### config.mk
export PLATFORM = asap7
export DESIGN_NAME = position_read_sequencer
export DESIGN_NICKNAME = d
export VERILOG_FILES = /design/src/rtl/position_read_sequencer.sv
export SDC_FILE = /design/constraint.sdc
export NUM_CORES = 1
export LEC_CHECK = 0
export ABC_CLOCK_PERIOD_IN_PS = 425
export BUFFER_PORTS_ARGS = -buffer_cell BUFx2_ASAP7_75t_R
export CAP_MARGIN = 20
export CORE_UTILIZATION = 45
export CORNER = TC
export DETAILED_ROUTE_END_ITERATION = 12
export GPL_TIMING_DRIVEN = 0
export PLACE_DENSITY = 0.72
export SLEW_MARGIN = 20
export SYNTH_ARGS = -nofsm -noshare
export SYNTH_HDL_FRONTEND = slang
export SYNTH_SLANG_ARGS = --single-unit
export TNS_END_PERCENT = 5
### constraint.sdc
# times in ps, capacitances in fF
create_clock -name i_clk -period 425 [get_ports i_clk]
set_clock_uncertainty 10 [all_clocks]
set_input_delay 42.5 -clock i_clk [delete_from_list [all_inputs] [get_ports i_clk]]
set_output_delay 42.5 -clock i_clk [all_outputs]
set_load 1 [all_outputs]
### src/rtl/position_read_sequencer.sv
// Position-read sequencer: turns dispatch commands into bursts of cell-memory reads
// and forwards in-order memory returns tagged with their particle index.
module position_read_sequencer #(
  parameter int IDX_W  = 6,
  parameter int DATA_W = 96,
  parameter int BATCH  = 8
) (
  input  logic              i_clk,
  input  logic              i_rst_n,
  input  logic [1:0]        i_dispatch,
  input  logic              i_done,
  input  logic [IDX_W:0]    i_cell_count,
  output logic              o_rd_en,
  output logic [IDX_W-1:0]  o_rd_addr,
  input  logic              i_rd_valid,
  input  logic [DATA_W-1:0] i_rd_data,
  output logic              o_pos_valid,
  output logic [DATA_W-1:0] o_pos_data,
  output logic [IDX_W-1:0]  o_pos_index,
  output logic              o_finished_batch,
  output logic              o_finished_all,
  output logic              o_in_flight,
  output logic              o_err_spurious
);

  localparam int OW = $clog2(BATCH + 1);

  typedef enum logic {S_IDLE, S_ISSUE} state_t;

  state_t            r_state, w_state_next;
  logic [IDX_W:0]    r_ptr, r_count_q;
  logic [IDX_W-1:0]  r_ret_ptr;
  logic [OW-1:0]     r_outstanding, r_burst;
  logic              r_drop, r_batch_pend;
  logic              r_rd_en, r_pos_valid, r_fin_batch, r_fin_all, r_err;
  logic [IDX_W-1:0]  r_rd_addr, r_pos_index;
  logic [DATA_W-1:0] r_pos_data;

  logic              w_rewind, w_accept, w_issue, w_ret, w_fwd;
  logic [IDX_W:0]    w_remain;
  logic [OW-1:0]     w_burst_init, w_out_next;

  assign w_rewind = (i_dispatch == 2'b11);
  assign w_accept = !w_rewind && (i_dispatch == 2'b01) && (r_state == S_IDLE) &&
                    (r_outstanding == '0) && !i_done && (r_ptr < r_count_q);
  // A rewind arriving during ISSUE suppresses the read that would have gone out.
  assign w_issue  = !w_rewind && (r_state == S_ISSUE);
  assign w_ret    = i_rd_valid && (r_outstanding != '0);
  assign w_fwd    = w_ret && !r_drop;

  assign w_remain     = r_count_q - r_ptr;
  assign w_burst_init = (w_remain > (IDX_W+1)'(BATCH)) ? OW'(BATCH) : OW'(w_remain);

  always_comb begin
    w_out_next = r_outstanding;
    if (w_issue && !w_ret)      w_out_next = r_outstanding + OW'(1);
    else if (!w_issue && w_ret) w_out_next = r_outstanding - OW'(1);
  end

  always_comb begin
    w_state_next = r_state;
    if (w_rewind) begin
      w_state_next = S_IDLE;
    end else begin
      case (r_state)
        S_IDLE:  if (w_accept) w_state_next = S_ISSUE;
        S_ISSUE: if (r_burst == OW'(1)) w_state_next = S_IDLE;
        default: w_state_next = S_IDLE;
      endcase
    end
  end

  always_ff @(posedge i_clk or negedge i_rst_n) begin
    if (!i_rst_n) r_state <= S_IDLE;
    else          r_state <= w_state_next;
  end

  always_ff @(posedge i_clk or negedge i_rst_n) begin
    if (!i_rst_n) begin
      r_ptr         <= '0;
      r_ret_ptr     <= '0;
      r_count_q     <= '0;
      r_outstanding <= '0;
      r_burst       <= '0;
      r_drop        <= 1'b0;
      r_batch_pend  <= 1'b0;
      r_rd_en       <= 1'b0;
      r_rd_addr     <= '0;
      r_pos_valid   <= 1'b0;
      r_pos_data    <= '0;
      r_pos_index   <= '0;
      r_fin_batch   <= 1'b0;
      r_fin_all     <= 1'b0;
      r_err         <= 1'b0;
    end else begin
      r_outstanding <= w_out_next;
      r_pos_valid   <= w_fwd;
      if (w_fwd) begin
        r_pos_data  <= i_rd_data;
        r_pos_index <= r_ret_ptr;
        r_ret_ptr   <= r_ret_ptr + IDX_W'(1);
      end
      if (i_rd_valid && (r_outstanding == '0)) r_err <= 1'b1;

      // Drop mode persists only while aborted reads are still coming back.
      if (w_rewind)               r_drop <= (w_out_next != '0);
      else if (w_out_next == '0)  r_drop <= 1'b0;

      if (w_rewind) begin
        r_count_q    <= i_cell_count;
        r_ptr        <= '0;
        r_ret_ptr    <= '0;
        r_burst      <= '0;
        r_rd_en      <= 1'b0;
        r_batch_pend <= 1'b0;
        r_fin_all    <= (i_cell_count == '0);
        r_fin_batch  <= (i_cell_count == '0);
      end else begin
        r_rd_en <= w_issue;
        if (w_accept) begin
          r_burst      <= w_burst_init;
          r_fin_batch  <= 1'b0;
          r_batch_pend <= 1'b1;
        end else if (r_batch_pend && (r_state == S_IDLE) && (r_outstanding == '0)) begin
          r_fin_batch  <= 1'b1;
          r_batch_pend <= 1'b0;
        end
        if (w_issue) begin
          r_rd_addr <= r_ptr[IDX_W-1:0];
          r_ptr     <= r_ptr + (IDX_W+1)'(1);
          r_burst   <= r_burst - OW'(1);
          if (r_ptr + (IDX_W+1)'(1) == r_count_q) r_fin_all <= 1'b1;
        end
      end
    end
  end

  assign o_rd_en          = r_rd_en;
  assign o_rd_addr        = r_rd_addr;
  assign o_pos_valid      = r_pos_valid;
  assign o_pos_data       = r_pos_data;
  assign o_pos_index      = r_pos_index;
  assign o_finished_batch = r_fin_batch;
  assign o_finished_all   = r_fin_all;
  assign o_in_flight      = (r_state == S_ISSUE) || (r_outstanding != '0);
  assign o_err_spurious   = r_err;

endmodule

After elaboration in Yosys (flattened, before gate mapping) --
Cells that the tools add are included.
Cells by class: $add $sub $neg 6, magnitude comparators 2, equal/unequal tests 4, muxes and demuxes 26, bitwise operators 2, reductions and logical operators 32
Operator list (count):
- 4-bit two-way mux | 6
- 1-bit two-way mux | 15
- 7-bit two-way mux | 2
- 1-bit logical AND | 13
- 6-bit two-way mux | 2
- 4-bit logical NOT | 2
- 2-bit nonzero test | 4
- 4-bit nonzero test | 2
- 4-bit by 1-bit subtractor with 4-bit output, second input constant | 2
- 7-bit by 1-bit adder with 7-bit output, second input constant | 1
- 7-bit == test | 1
- 7-bit by 4-bit greater-than comparator with 1-bit output, second input constant | 1
- 7-bit logical NOT | 1
- 7-bit less-than comparator | 1
- 7-bit subtractor | 1
- 6-bit by 1-bit adder with 6-bit output, second input constant | 1
- 3-bit nonzero test | 2
- 1-bit logical NOT | 5
- 4-bit by 1-bit adder with 4-bit output, second input constant | 1
- 4-bit by 1-bit == test with 1-bit output, second input constant | 1
- 2-bit AND reduction | 2
- 2-bit by 1-bit == test with 1-bit output, second input constant | 1
- 2-bit == test, second input constant | 1
- 1-bit inverter | 2
- 2 further kinds | 2
Word-level totals: bits in registers 144, input bits 109, output and inout port bits 114, word-level logic and storage cells 88

Logic depth before layout (Yosys ltp) --
Gate-level depths: netlist of run 1.
depth after elaboration 10, mapped depth 10, depth with buffers taken out 10

Least setup slack after synthesis of run 1 --
Ideal clock, no wire load.
kind register -> register, start register r_ptr[0], end register r_burst[0], library setup time 26.0 ps, arrival 352.0 ps, setup slack 37.0 ps, stages on the path, launching flop included 11, path buffers 0, period minus slack after synthesis 388.0 ps, cell sequence DFFASRHQNx1 -> INVx2 -> AND2x2 -> FAx1 -> MAJx2 -> MAJx2 -> XNOR2x2 -> XNOR2x1 -> OR3x1 -> OA211x2 -> AOI21x1
Between the ends: cells in the longest elaborated chain, start to end 6
RTL lines:
- start, declared | RTL line 31 | logic [IDX_W:0] r_ptr, r_count_q;
- start signal, assigned | RTL line 130 | r_ptr <= r_ptr + (IDX_W+1)'(1);
- 7-bit subtractor | RTL line 51 | assign w_remain = r_count_q - r_ptr;
- 7-bit by 4-bit greater-than comparator with 1-bit output | RTL line 52 | assign w_burst_init = (w_remain > (IDX_W+1)'(BATCH)) ? OW'(BATCH) : OW'(w_remain);
- 4-bit two-way mux | RTL line 52
- 4-bit two-way mux | RTL line 120 | if (w_accept) begin
- 4-bit two-way mux | RTL line 128 | if (w_issue) begin
- 4-bit two-way mux | RTL line 109 | if (w_rewind) begin
- end signal, assigned | RTL line 121 | r_burst <= w_burst_init;
- end signal, assigned | RTL line 131 | r_burst <= r_burst - OW'(1);
- end, declared | RTL line 33 | logic [OW-1:0] r_outstanding, r_burst;
Several ways; a longest one is shown, not always the timed one. The select of a mux whose other input is x is not followed. A chain may end at the register's enable or synchronous reset.

Worst setup path in the final report of run 1 --
start register r_count_q[0], end register r_burst[0]
Between the ends: cells in the longest elaborated chain, start to end 6
RTL lines:
- start, declared | RTL line 31
- start signal, assigned | RTL line 110 | r_count_q <= i_cell_count;
- 7-bit subtractor | RTL line 51
- 7-bit by 4-bit greater-than comparator with 1-bit output | RTL line 52
- 4-bit two-way mux | RTL line 52
- 4-bit two-way mux | RTL line 120
- 4-bit two-way mux | RTL line 128
- 4-bit two-way mux | RTL line 109
Several ways; a longest one is shown, not always the timed one. The select of a mux whose other input is x is not followed.

==> results of run 1 <==
-- layout make-up --
type                    count  area share [%]
clock inverters            11          0.7926
flip-flops and latches    144           35.75
well taps                 110           2.101
inverters                 139           4.020
plain buffers              34           1.900
multi-input cells         378           24.38
clock buffers              20           2.435
tie cells                 144           4.125
repair buffers            502           24.49
-- final timing paths --
check / endpoint / from / cells past startpoint
worst min register to register: r_burst[3] / r_burst[3] / 1
min in group asynchronous: o_pos_data[69] / i_rst_n / 5
worst max register to register: r_burst[0] / r_count_q[0] / 9
max in group asynchronous: r_count_q[6] / i_rst_n / 5
worst min-delay path: r_count_q[2] / i_dispatch[0] / 4
worst max-delay path: r_burst[0] / r_count_q[0] / 9
-- cells in the mapped netlist, drive strengths merged, types with 8 or more instances --
| library cell | instances | area share [%] |
|---|---|---|
| OA21 | 21 | 2.1 |
| AO21 | 110 | 9.6 |
| DFFASRHQN | 144 | 54 |
| OAI21 | 8 | 0.92 |
| XNOR2 | 21 | 3.4 |
| OR2 | 17 | 1.5 |
| BUF | 34 | 2.9 |
| AND2 | 101 | 8.8 |
| AND3 | 19 | 1.6 |
| INV | 139 | 6.1 |
| OR3 | 15 | 1.3 |
| NAND2 | 19 | 1.6 |
-- worst reg2reg max path, stage by stage (launching register included) --
cell	delay [ps]
DFFASRHQNx1	83
AND2x2	37
FAx1	35
MAJx2	35
MAJx2	24
XNOR2x2	36
XNOR2x1	20
OR3x1	43
OA211x2	40
AOI21x1	13
-- cell usage in the layout, fill, tap and decap left out, drive strengths merged, types with 5 or more instances in the layout --
cell type,count
TIEHI,144
OA21,21
OR3,15
BUF,556
XNOR2,21
AND3,19
OAI21,8
AND2,101
INV,149
DFFASRHQN,144
NAND2,19
OR2,17
AOI21,5
AO21,110
XOR2,5
OA211,5
AND4,5
-- what timing repair did --
action / in CTS / in global routing
hold endpoints to repair: 153 / 56
hold buffers: 222 / 56
setup buffers: 0 / 2
endpoints found under the setup margin: 0 / 1
-- routing by layer --
layer | global-route usage [%] | up-vias | share of wire (%) | routed length (um)
M1 | - | 3349 | - | -
M2 | 23.57 | 4699 | 31 | 862
M3 | 21.90 | 704 | 51 | 1432
M4 | 3.410 | 142 | 14 | 386
M5 | 3.362 | 0 | 4.1 | 116
M6 | 0 | 0 | 0 | 0
M7 | 0 | - | 0 | 0
-- sequential cells by signal, summed over array words and instances, names as in the netlist --
| register | flops |
|---|---|
| o_rd_en | 1 |
| o_err_spurious | 1 |
| r_count_q | 7 |
| o_finished_batch | 1 |
| r_burst | 4 |
| o_pos_index | 6 |
| o_pos_valid | 1 |
| r_drop | 1 |
| r_outstanding | 4 |
| r_batch_pend | 1 |
| o_finished_all | 1 |
| r_state | 1 |
| o_rd_addr | 6 |
| r_ret_ptr | 6 |
| r_ptr | 7 |
| o_pos_data | 96 |
-- cell families (layout without fill, tap and decap cells) --
logic type      after synthesis  after routing  share of synthesized area (%)
simple gates                187            187                          16.49
compound gates              161            161                          15.65
fa+ha+maj                     4              4                         0.5925
other cells                   1            144                        0.04335
xor+xnor                     26             26                          4.162
flops                       144            144                          54.10
buf+inv                     173            706                          8.960
-- through the flow --
stage	area, um2	util [%]	cells
5_1_grt	152.7	68.99	1482
2_1_floorplan	107.1	-	839
4_1_cts	148.4	67.06	1424
3_3_place_gp	126.4	57.11	1169
3_5_place_dp	127.3	57.52	1171
6_report	152.7	68.99	1482
-- report_power, final --
| group | switching (mW) | internal (mW) |
|---|---|---|
| Sequential | 0.0678 | 0.610 |
| Combinational | 0.418 | 0.517 |
| Clock | 0.167 | 0.192 |
==> Flow_metrics.wiki, run 1 <==
{| class="wikitable"
! Metric !! Value
|-
| Global routing usage summed across all routing layers || between 10% and 20%
|-
| Slew Limit Headroom || 29.13%
|-
| Clock Sinks || about 140
|-
| Setup slack of the most critical reg-to-reg path || roughly 28 ps
|-
| Minimum setup slack after placement || about 8.6 ps
|-
| Buffer and inverter count on the worst path || 0
|-
| Filler cells || 1030
|-
| Flip-flop and latch area || about 55 um2
|-
| GRT overflow || 0
|-
| Fraction of final layout cells sized beyond drive strength 1 || ~54%
|-
| Final worst-path cycle share || about 93%
|-
| Maximum number of pins on one net before global-route repair || between 50 and 60
|-
| CTS tree || built
|-
| Register bit count reported by yosys || approximately 140
|-
| Final count of hold timing violations || 0
|-
| Antenna-violating nets left || 0
|-
| Post-Route Hold Slack || 2.374 ps
|-
| Unique masters post-synth || 37
|-
| Dominant cell type by count on the critical path || MAJx2
|-
| Num rows || 55
|-
| Kind of critical path || flip-flop to flip-flop
|-
| Number of remaining DRC errors || 0
|-
| Worst endpoint required time || ~480 ps
|-
| Hpwl dp || between 1.5 and 2 mm
|-
| Post-CTS sizing || 0
|-
| Top delay family on crit path || adder cells
|-
| Detail-routed via count per cell || between 6 and 7
|-
| Number of search-and-repair iterations in the first detailed-routing pass || 3
|-
| Run status || completed
|-
| Maximum clock frequency || around 2.5 GHz
|-
| Average size of a mapped cell || ~0.14 um2
|-
| Final total power || 1.971 mW
|-
| TNS Setup || 0 ps
|-
| Final critical-path required period || between 300 and 400 ps
|-
| Primary FF master, synth || DFFASRHQNx1
|-
| Worst supply voltage drop on vdd || approximately 4.6 mV
|-
| Leakage power figure || approximately 110 nW
|-
| Skew-Pair Late Insertion Delay || roughly 85 ps
|-
| WL final || 2.798 mm
|-
| Number of pins with negative max-slew slack in the final report || 0
|-
| Number of global-route vias before repair || between 7000 and 8000
|-
| Largest incremental delay on the critical path || 83 ps
|-
| Clock slew seen by the registers of the worst setup and hold paths || roughly 16 ps
|-
| Cell at the slowest stage of the critical path || DFFASRHQNx1
|-
| Die W || roughly 17 um
|-
| Tightest Hold Check Type || input port to flip-flop
|-
| Routability cong. || around 0.54
|-
| Area of combinational cells with multiple inputs || approximately 37 um2
|-
| Syn-to-layout area delta || 51.33%
|-
| CP startpoint kind || flip-flop
|-
| Largest buffer count on any clock path || 2
|-
| Power per Cell Area || about 13000 nW/um2
|-
| Core area || around 220 um2
|-
| Maximum capacitance violations || 0
|-
| Cell-by-cell listing of the critical path || AND2x2 -> FAx1 -> MAJx2 -> MAJx2 -> XNOR2x2 -> XNOR2x1 -> OR3x1 -> OA211x2 -> AOI21x1
|-
| Drt first-iter violations || roughly 170
|-
| Die extent in y || ~17 um
|-
| Via total after detailed routing || around 8900
|-
| Transition time of the tightest slew-check pin || between 200 and 250 ps
|-
| Share of async-settable or async-resettable flops after synthesis || 100.0%
|-
| Number of top-level design ports || between 200 and 250
|-
| Number of buffers inserted by port buffering || 220
|-
| Cell area after synthesis || 100.9 um2
|-
| Number of diodes added for antenna fixing || 0
|-
| First-pass GRT wire length || 3.929 mm
|-
| Warning count from the yosys run || 1
|-
| Initial Util || about 46%
|-
| Share of the yosys chip area belonging to registers || around 54%
|-
| Clock tree root buffer cell || BUFx4
|-
| Count of H-tree levels built during CTS || 4
|-
| Final setup violating endpoints || 0
|-
| Arrival time at the worst endpoint || roughly 450 ps
|-
| Post-route setup slack || ~28 ps
|-
| Crit. End Element || flip-flop
|-
| Final routed wire length divided by cell count || approximately 1.9 um
|-
| RSZ-0062 raised after global routing || false
|-
| Total clock buffers created by CTS || 17
|-
| Number of standard cells after synthesis || roughly 700
|-
| Maximum fanout encountered on the critical timing path || 6
|-
| Die Outline Area || between 200 and 300 um2
|-
| Layout net count || between 1000 and 1500
|}
No activity file was read; power rests on OpenSTA's default activity.
==> run 2: changes to the inputs <==
--- a/config.mk
+++ b/config.mk
@@ -7,12 +7,12 @@
 export LEC_CHECK = 0
 export ABC_CLOCK_PERIOD_IN_PS = 425
 export BUFFER_PORTS_ARGS = -buffer_cell BUFx2_ASAP7_75t_R
-export CAP_MARGIN = 20
-export CORE_UTILIZATION = 45
+export CORE_MARGIN = 0.75
+export CORE_UTILIZATION = 25
 export CORNER = TC
 export DETAILED_ROUTE_END_ITERATION = 12
 export GPL_TIMING_DRIVEN = 0
-export PLACE_DENSITY = 0.72
+export PLACE_DENSITY = 0.47
 export SLEW_MARGIN = 20
 export SYNTH_ARGS = -nofsm -noshare
 export SYNTH_HDL_FRONTEND = slang
==> run 2 against run 1 <==
Compared with the run above: combinational power is 11% higher; critical path depth is 1 higher; first-iteration DRC count grew 17%; global-route usage down 3.9 points; largest power group unchanged; highest routed layer unchanged.
==> Flow_metrics.wiki, run 2 (synthesis results as in run 1) <==
{| class="wikitable"
! Metric !! Value
|-
| RSZ-0062 raised after global routing || false
|-
| Maximum capacitance violations || 0
|-
| Largest incremental delay on the critical path || between 80 and 90 ps
|-
| Transition time of the tightest slew-check pin || between 100 and 150 ps
|-
| Layout net count || 1506
|-
| Core area || 400.3 um2
|-
| Arrival time at the worst endpoint || roughly 470 ps
|-
| TNS Setup || 0 ps
|-
| Filler cells || 2044
|-
| Die Outline Area || 466.1 um2
|-
| Flip-flop and latch area || 54.59 um2
|-
| Detail-routed via count per cell || approximately 5.5
|-
| Routed M2 length || ~1.1 mm
|-
| Worst supply voltage drop on vdd || slightly above 3 mV
|-
| Clock slew seen by the registers of the worst setup and hold paths || 15 ps
|-
| Clock Sinks || 144
|-
| CTS tree || built
|-
| Most frequent cells in the layout || BUFx2, DFFASRHQNx1, TIEHIx1
|-
| Crit. End Element || flip-flop
|-
| CP startpoint kind || flip-flop
|-
| Global routing usage summed across all routing layers || 6.726%
|-
| Via total after detailed routing || between 8000 and 9000
|-
| Skew-Pair Late Insertion Delay || ~85 ps
|-
| Dominant cell type by count on the critical path || MAJx2
|-
| Kind of critical path || flip-flop to flip-flop
|-
| Fraction of final layout cells sized beyond drive strength 1 || a little under three fifths
|-
| Number of remaining DRC errors || 0
|-
| Antenna-violating nets left || 0
|-
| Worst Reg-to-Reg Cells || 10
|-
| WL final || between 2 and 3 mm
|-
| Placed Cells incl. Taps || ~1200
|-
| Cell at the slowest stage of the critical path || DFFASRHQNx1
|-
| Post-CTS sizing || 0
|-
| Worst endpoint required time || 482 ps
|-
| Post-Route Hold Slack || about 8.3 ps
|-
| Startpoint of the most critical hold path || i_dispatch[0]
|-
| Largest register FFs || 96
|-
| Hold Crit Depth || 4
|-
| M3 wire length || about 1.2 mm
|-
| Number of pins with negative max-slew slack in the final report || 0
|-
| Maximum clock frequency || ~2.4 GHz
|-
| Syn-to-layout area delta || 55.12%
|-
| Die W || between 20 and 25 um
|-
| Number of global-route vias before repair || 7988
|-
| Final setup violating endpoints || 0
|-
| GRT overflow || 0
|-
| Final total power || roughly 2.1 mW
|-
| Number of post-CTS setup repair buffers || 0
|-
| Final worst-path cycle share || between 90% and 100%
|-
| Number of buffers inserted by port buffering || between 200 and 250
|-
| Final count of hold timing violations || 0
|-
| Num rows || 74
|-
| Clock tree root buffer cell || BUFx4
|-
| Initial Util || about a quarter
|-
| Most frequent standard cell in the layout excluding fill and tap cells || BUFx2
|-
| Slew Limit Headroom || ~61%
|-
| Hpwl dp || approximately 1.8 mm
|-
| Top delay family on crit path || adder cells
|-
| Buffer and inverter count on the worst path || 1
|-
| Tightest Hold Check Type || input port to flip-flop
|-
| Run status || completed
|-
| Leakage power figure || between 100 and 150 nW
|-
| Die extent in y || ~22 um
|-
| Largest buffer count on any clock path || 2
|-
| Count of H-tree levels built during CTS || 4
|-
| Total clock buffers created by CTS || 17
|-
| Start point of the critical path || r_ptr[0]
|-
| Routability cong. || 0.5453
|-
| Area of combinational cells with multiple inputs || roughly 37 um2
|-
| Power per Cell Area || 13410 nW/um2
|-
| Maximum number of pins on one net before global-route repair || between 60 and 70
|-
| Routed M4 length || 254 um
|-
| Total number of cells along the worst setup path || 10
|-
| Number of diodes added for antenna fixing || 0
|-
| Drt first-iter violations || slightly below 200
|-
| R2R Path Start || r_ptr[0]
|-
| Number of standard cells in the final layout excluding fillers || about 1600
|-
| Final routed wire length divided by cell count || roughly 1.7 um
|-
| First-pass GRT wire length || around 4 mm
|-
| Maximum fanout encountered on the critical timing path || 6
|-
| Number of top-level design ports || roughly 220
|-
| Post-layout utilization of the core || 39.10%
|-
| Cell-by-cell listing of the critical path || INVx2 -> AND2x2 -> FAx1 -> MAJx2 -> MAJx2 -> XNOR2x2 -> XNOR2x1 -> OR3x1 -> OA211x2 -> AOI21x1
|-
| Number of search-and-repair iterations in the first detailed-routing pass || 3
|-
| Final critical-path required period || ~410 ps
|}
[run 2: cell count changes in the layout (fill, tap and decap cells not counted), sizes merged]
cell     before  now
BUF         556  597
INV         149  145
CKINVDC       1    0
[run 2: cell type report]
| type | instances | share of cell area [%] |
|---|---|---|
| sequential | 144 | 34.88 |
| timing repair buffer | 538 | 25.57 |
| multi-input combinational | 378 | 23.78 |
| tie | 144 | 4.025 |
| inverter | 139 | 3.922 |
| clock buffer | 25 | 2.841 |
| tap | 148 | 2.758 |
| buffer | 34 | 1.854 |
| clock inverter | 6 | 0.3633 |
[run 2: worst paths after layout]
| check | slack (ps) | to |
|---|---|---|
| max in group asynchronous | 333 | o_pos_data[92] |
| worst min-delay path | 8 | r_ret_ptr[0] |
| worst max-delay path | 17 | r_burst[0] |
| worst max register to register | 17 | r_burst[0] |
| worst min register to register | 50 | r_burst[3] |
| min in group asynchronous | 9 | o_pos_data[68] |
[run 2: stage by stage]
stage,setup slack [ps],area (um2)
after floorplan,37.04,107.1
after global placement,9.315,127.5
after detailed placement,11.20,128.5
after CTS,15.79,151.7
after global routing,2.399,156.5
final,16.55,156.5
[run 2: routing by layer]
| metal | GRT usage (%) | share of wire [%] | up-vias |
|---|---|---|---|
| M1 | - | - | 3421 |
| M2 | 16.12 | 41 | 4646 |
| M3 | 12.56 | 46 | 441 |
| M4 | 2.334 | 9.9 | 123 |
| M5 | 2.152 | 3.6 | 0 |
| M6 | 0 | 0 | 0 |
| M7 | 0 | 0 | - |
[run 2: tightest hold or removal path, stage by stage]
cell and delay, ps:
BUFx2 14, BUFx6f 17, AND2x2 30, AOI21x1 11
[run 2: where the power goes]
group	switching, mW	internal (mW)
Clock	0.163	0.218
Sequential	0.0640	0.610
Combinational	0.426	0.617
[run 2: repair_timing]
item	in CTS	in global routing
endpoints found under the setup margin	0	0
hold buffers	250	66
endpoints found under the hold margin	251	25
==> run 3: changes to the inputs <==
--- a/config.mk
+++ b/config.mk
@@ -8,11 +8,11 @@
 export ABC_CLOCK_PERIOD_IN_PS = 425
 export BUFFER_PORTS_ARGS = -buffer_cell BUFx2_ASAP7_75t_R
 export CORE_MARGIN = 0.75
-export CORE_UTILIZATION = 25
+export CORE_UTILIZATION = 30
 export CORNER = TC
 export DETAILED_ROUTE_END_ITERATION = 12
 export GPL_TIMING_DRIVEN = 0
-export PLACE_DENSITY = 0.47
+export PLACE_DENSITY = 0.53
 export SLEW_MARGIN = 20
 export SYNTH_ARGS = -nofsm -noshare
 export SYNTH_HDL_FRONTEND = slang
==> run 3 against run 2 <==
Compared with the run above: global-route usage increased by 1.1 points; combinational power hardly changed; design area grew 0.17%; critical path type unchanged; critical endpoint unchanged; highest routed layer unchanged; clock-buffer cell count decreased by 1; worst hold slack lost 2.4 ps.
==> Flow_metrics.wiki, run 3 (synthesis results as in run 1) <==
{| class="wikitable"
! Metric !! Value
|-
| Routability cong. || 0.5652
|-
| Final worst-path cycle share || 96.54%
|-
| Maximum fanout encountered on the critical timing path || 6
|-
| Global routing usage summed across all routing layers || under 10%
|-
| Worst supply voltage drop on vdd || between 3 and 4 mV
|-
| Startpoint of the most critical hold path || i_cell_count[3]
|-
| Filler cells || around 1800
|-
| Maximum number of pins on one net before global-route repair || 48
|-
| Hpwl dp || 1.782 mm
|-
| WL final || 2.554 mm
|-
| Slew Limit Headroom || 68.94%
|-
| Transition time of the tightest slew-check pin || slightly below 100 ps
|-
| Number of global-route vias before repair || approximately 8200
|-
| Clock Sinks || roughly 140
|-
| Leakage power figure || ~120 nW
|-
| Final critical-path required period || roughly 400 ps
|-
| Post-route setup slack || roughly 15 ps
|-
| Start point of the critical path || r_ptr[0]
|-
| Number of top-level design ports || about 220
|-
| Tightest Hold Check Type || input port to flip-flop
|-
| Detail-routed via count per cell || around 5.6
|-
| Antenna-violating nets left || 0
|-
| Final routed wire length divided by cell count || between 1.5 and 2 um
|-
| Clock tree root buffer cell || BUFx4
|-
| Skew-Pair Late Insertion Delay || 85 ps
|-
| First-pass GRT wire length || around 3.9 mm
|-
| Crit. End Element || flip-flop
|-
| Drt first-iter violations || roughly 160
|-
| Number of remaining DRC errors || 0
|-
| Die W || slightly below 20 um
|-
| Worst r2r dst || r_burst[0]
|-
| Run status || completed
|-
| Post-CTS sizing || 0
|-
| TNS Setup || 0 ps
|-
| Number of diodes added for antenna fixing || 0
|-
| Number of search-and-repair iterations in the first detailed-routing pass || 3
|-
| Capturing instance or port of the critical path || r_burst[0]
|-
| Layout net count || roughly 1500
|-
| Syn-to-layout area delta || 55.37%
|-
| Minimum setup slack after placement || roughly 9.1 ps
|-
| Kind of critical path || flip-flop to flip-flop
|-
| Initial Util || a little under a third
|-
| R2R Path Start || r_ptr[0]
|-
| GRT overflow || 0
|-
| Setup slack of the most critical reg-to-reg path || between 10 and 15 ps
|-
| Final instance area || 156.8 um2
|-
| Arrival time at the worst endpoint || approximately 470 ps
|-
| Maximum clock frequency || approximately 2.4 GHz
|-
| Clock slew seen by the registers of the worst setup and hold paths || ~15 ps
|-
| CP startpoint kind || flip-flop
|-
| Cell Area, Placed || ~130 um2
|-
| Via total after detailed routing || between 8000 and 9000
|-
| Power per Cell Area || between 10000 and 15000 nW/um2
|-
| Core area || 331.2 um2
|-
| Number of pins with negative max-slew slack in the final report || 0
|-
| Maximum capacitance violations || 0
|-
| Final setup violating endpoints || 0
|-
| Worst endpoint required time || around 480 ps
|-
| Die Outline Area || ~390 um2
|-
| Count of H-tree levels built during CTS || 4
|-
| Most frequent cells in the layout || BUFx2, DFFASRHQNx1, TIEHIx1
|-
| Cts-stage hold buffer count || 246
|-
| Fraction of final layout cells sized beyond drive strength 1 || approximately 56%
|-
| RSZ-0062 raised after global routing || false
|-
| Worst Reg-to-Reg Cells || 10
|-
| Final count of hold timing violations || 0
|-
| Most frequent standard cell in the layout excluding fill and tap cells || BUFx2
|-
| CTS tree || built
|-
| Num rows || 67
|-
| Number of buffers inserted by port buffering || 220
|-
| Die extent in y || 19.84 um
|-
| Number of post-CTS setup repair buffers || 0
|-
| Total clock buffers created by CTS || 17
|-
| Largest register FFs || 96
|-
| Largest buffer count on any clock path || 2
|}
==> run 3: cell count changes in the layout (fill, tap and decap cells not counted), sizes merged <==
cell  previous run  this run
INV            145       146
BUF            597       600
==> run 3: worst min-delay path by stage <==
stage	end	depth (start not counted)	slack, ps
after CTS	o_pos_data[58]	2	-35
after detailed placement	o_pos_data[73]	1	37
after global placement	r_burst[3]	1	51
after global routing	r_count_q[4]	4	0.7
after floorplan	o_err_spurious	0	11
final	r_count_q[3]	4	6
==> run 3: final cells by class <==
cell class	count	area [um2]	area share, %
Sequential cell	144	54.59	34.82
Timing Repair Buffer	542	40.65	25.93
Multi-Input combinational cell	378	37.22	23.74
Tie cell	144	6.299	4.018
Inverter	139	6.138	3.916
Clock buffer	24	4.476	2.855
Tap cell	134	3.907	2.493
Buffer	34	2.901	1.851
Clock inverter	7	0.5832	0.3720
==> run 3: where the power goes <==
part / leakage (nW) / internal, mW / switching (mW)
logic: 84.6 / 0.618 / 0.428
registers: 24.1 / 0.610 / 0.0650
clock network: 7.23 / 0.221 / 0.160
==> run 3: worst max-delay path, cell delays in order (launching register included) <==
cell and delay (ps):
DFFASRHQNx1 83, INVx2 25, AND2x2 28, FAx1 33, MAJx2 35, MAJx2 24, XNOR2x2 36, XNOR2x1 20
OR3x1 43, OA211x2 39, AOI21x1 13
==> run 3: metrics by stage <==
stage	power, mW	std cells	hold WS [ps]	utilization (%)
after floorplan	1.271	839	11.34	-
after global placement	1.531	1193	50.81	38.38
after detailed placement	1.539	1196	37.45	38.79
after CTS	2.081	1473	-35.36	45.73
after global routing	2.188	1546	0.7298	47.34
final	2.103	1546	5.819	47.34
==> run 3: metal layers <==
layer / track usage [%] / vias to the layer above / wire length (um) / share of wire (%)
M1: - / 3429 / - / -
M2: 18.45 / 4681 / 985 / 39
M3: 15.52 / 475 / 1219 / 48
M4: 2.078 / 124 / 247 / 9.7
M5: 2.344 / 0 / 101 / 4.0
M6: 0 / 0 / 0 / 0
M7: 0 / - / 0 / 0
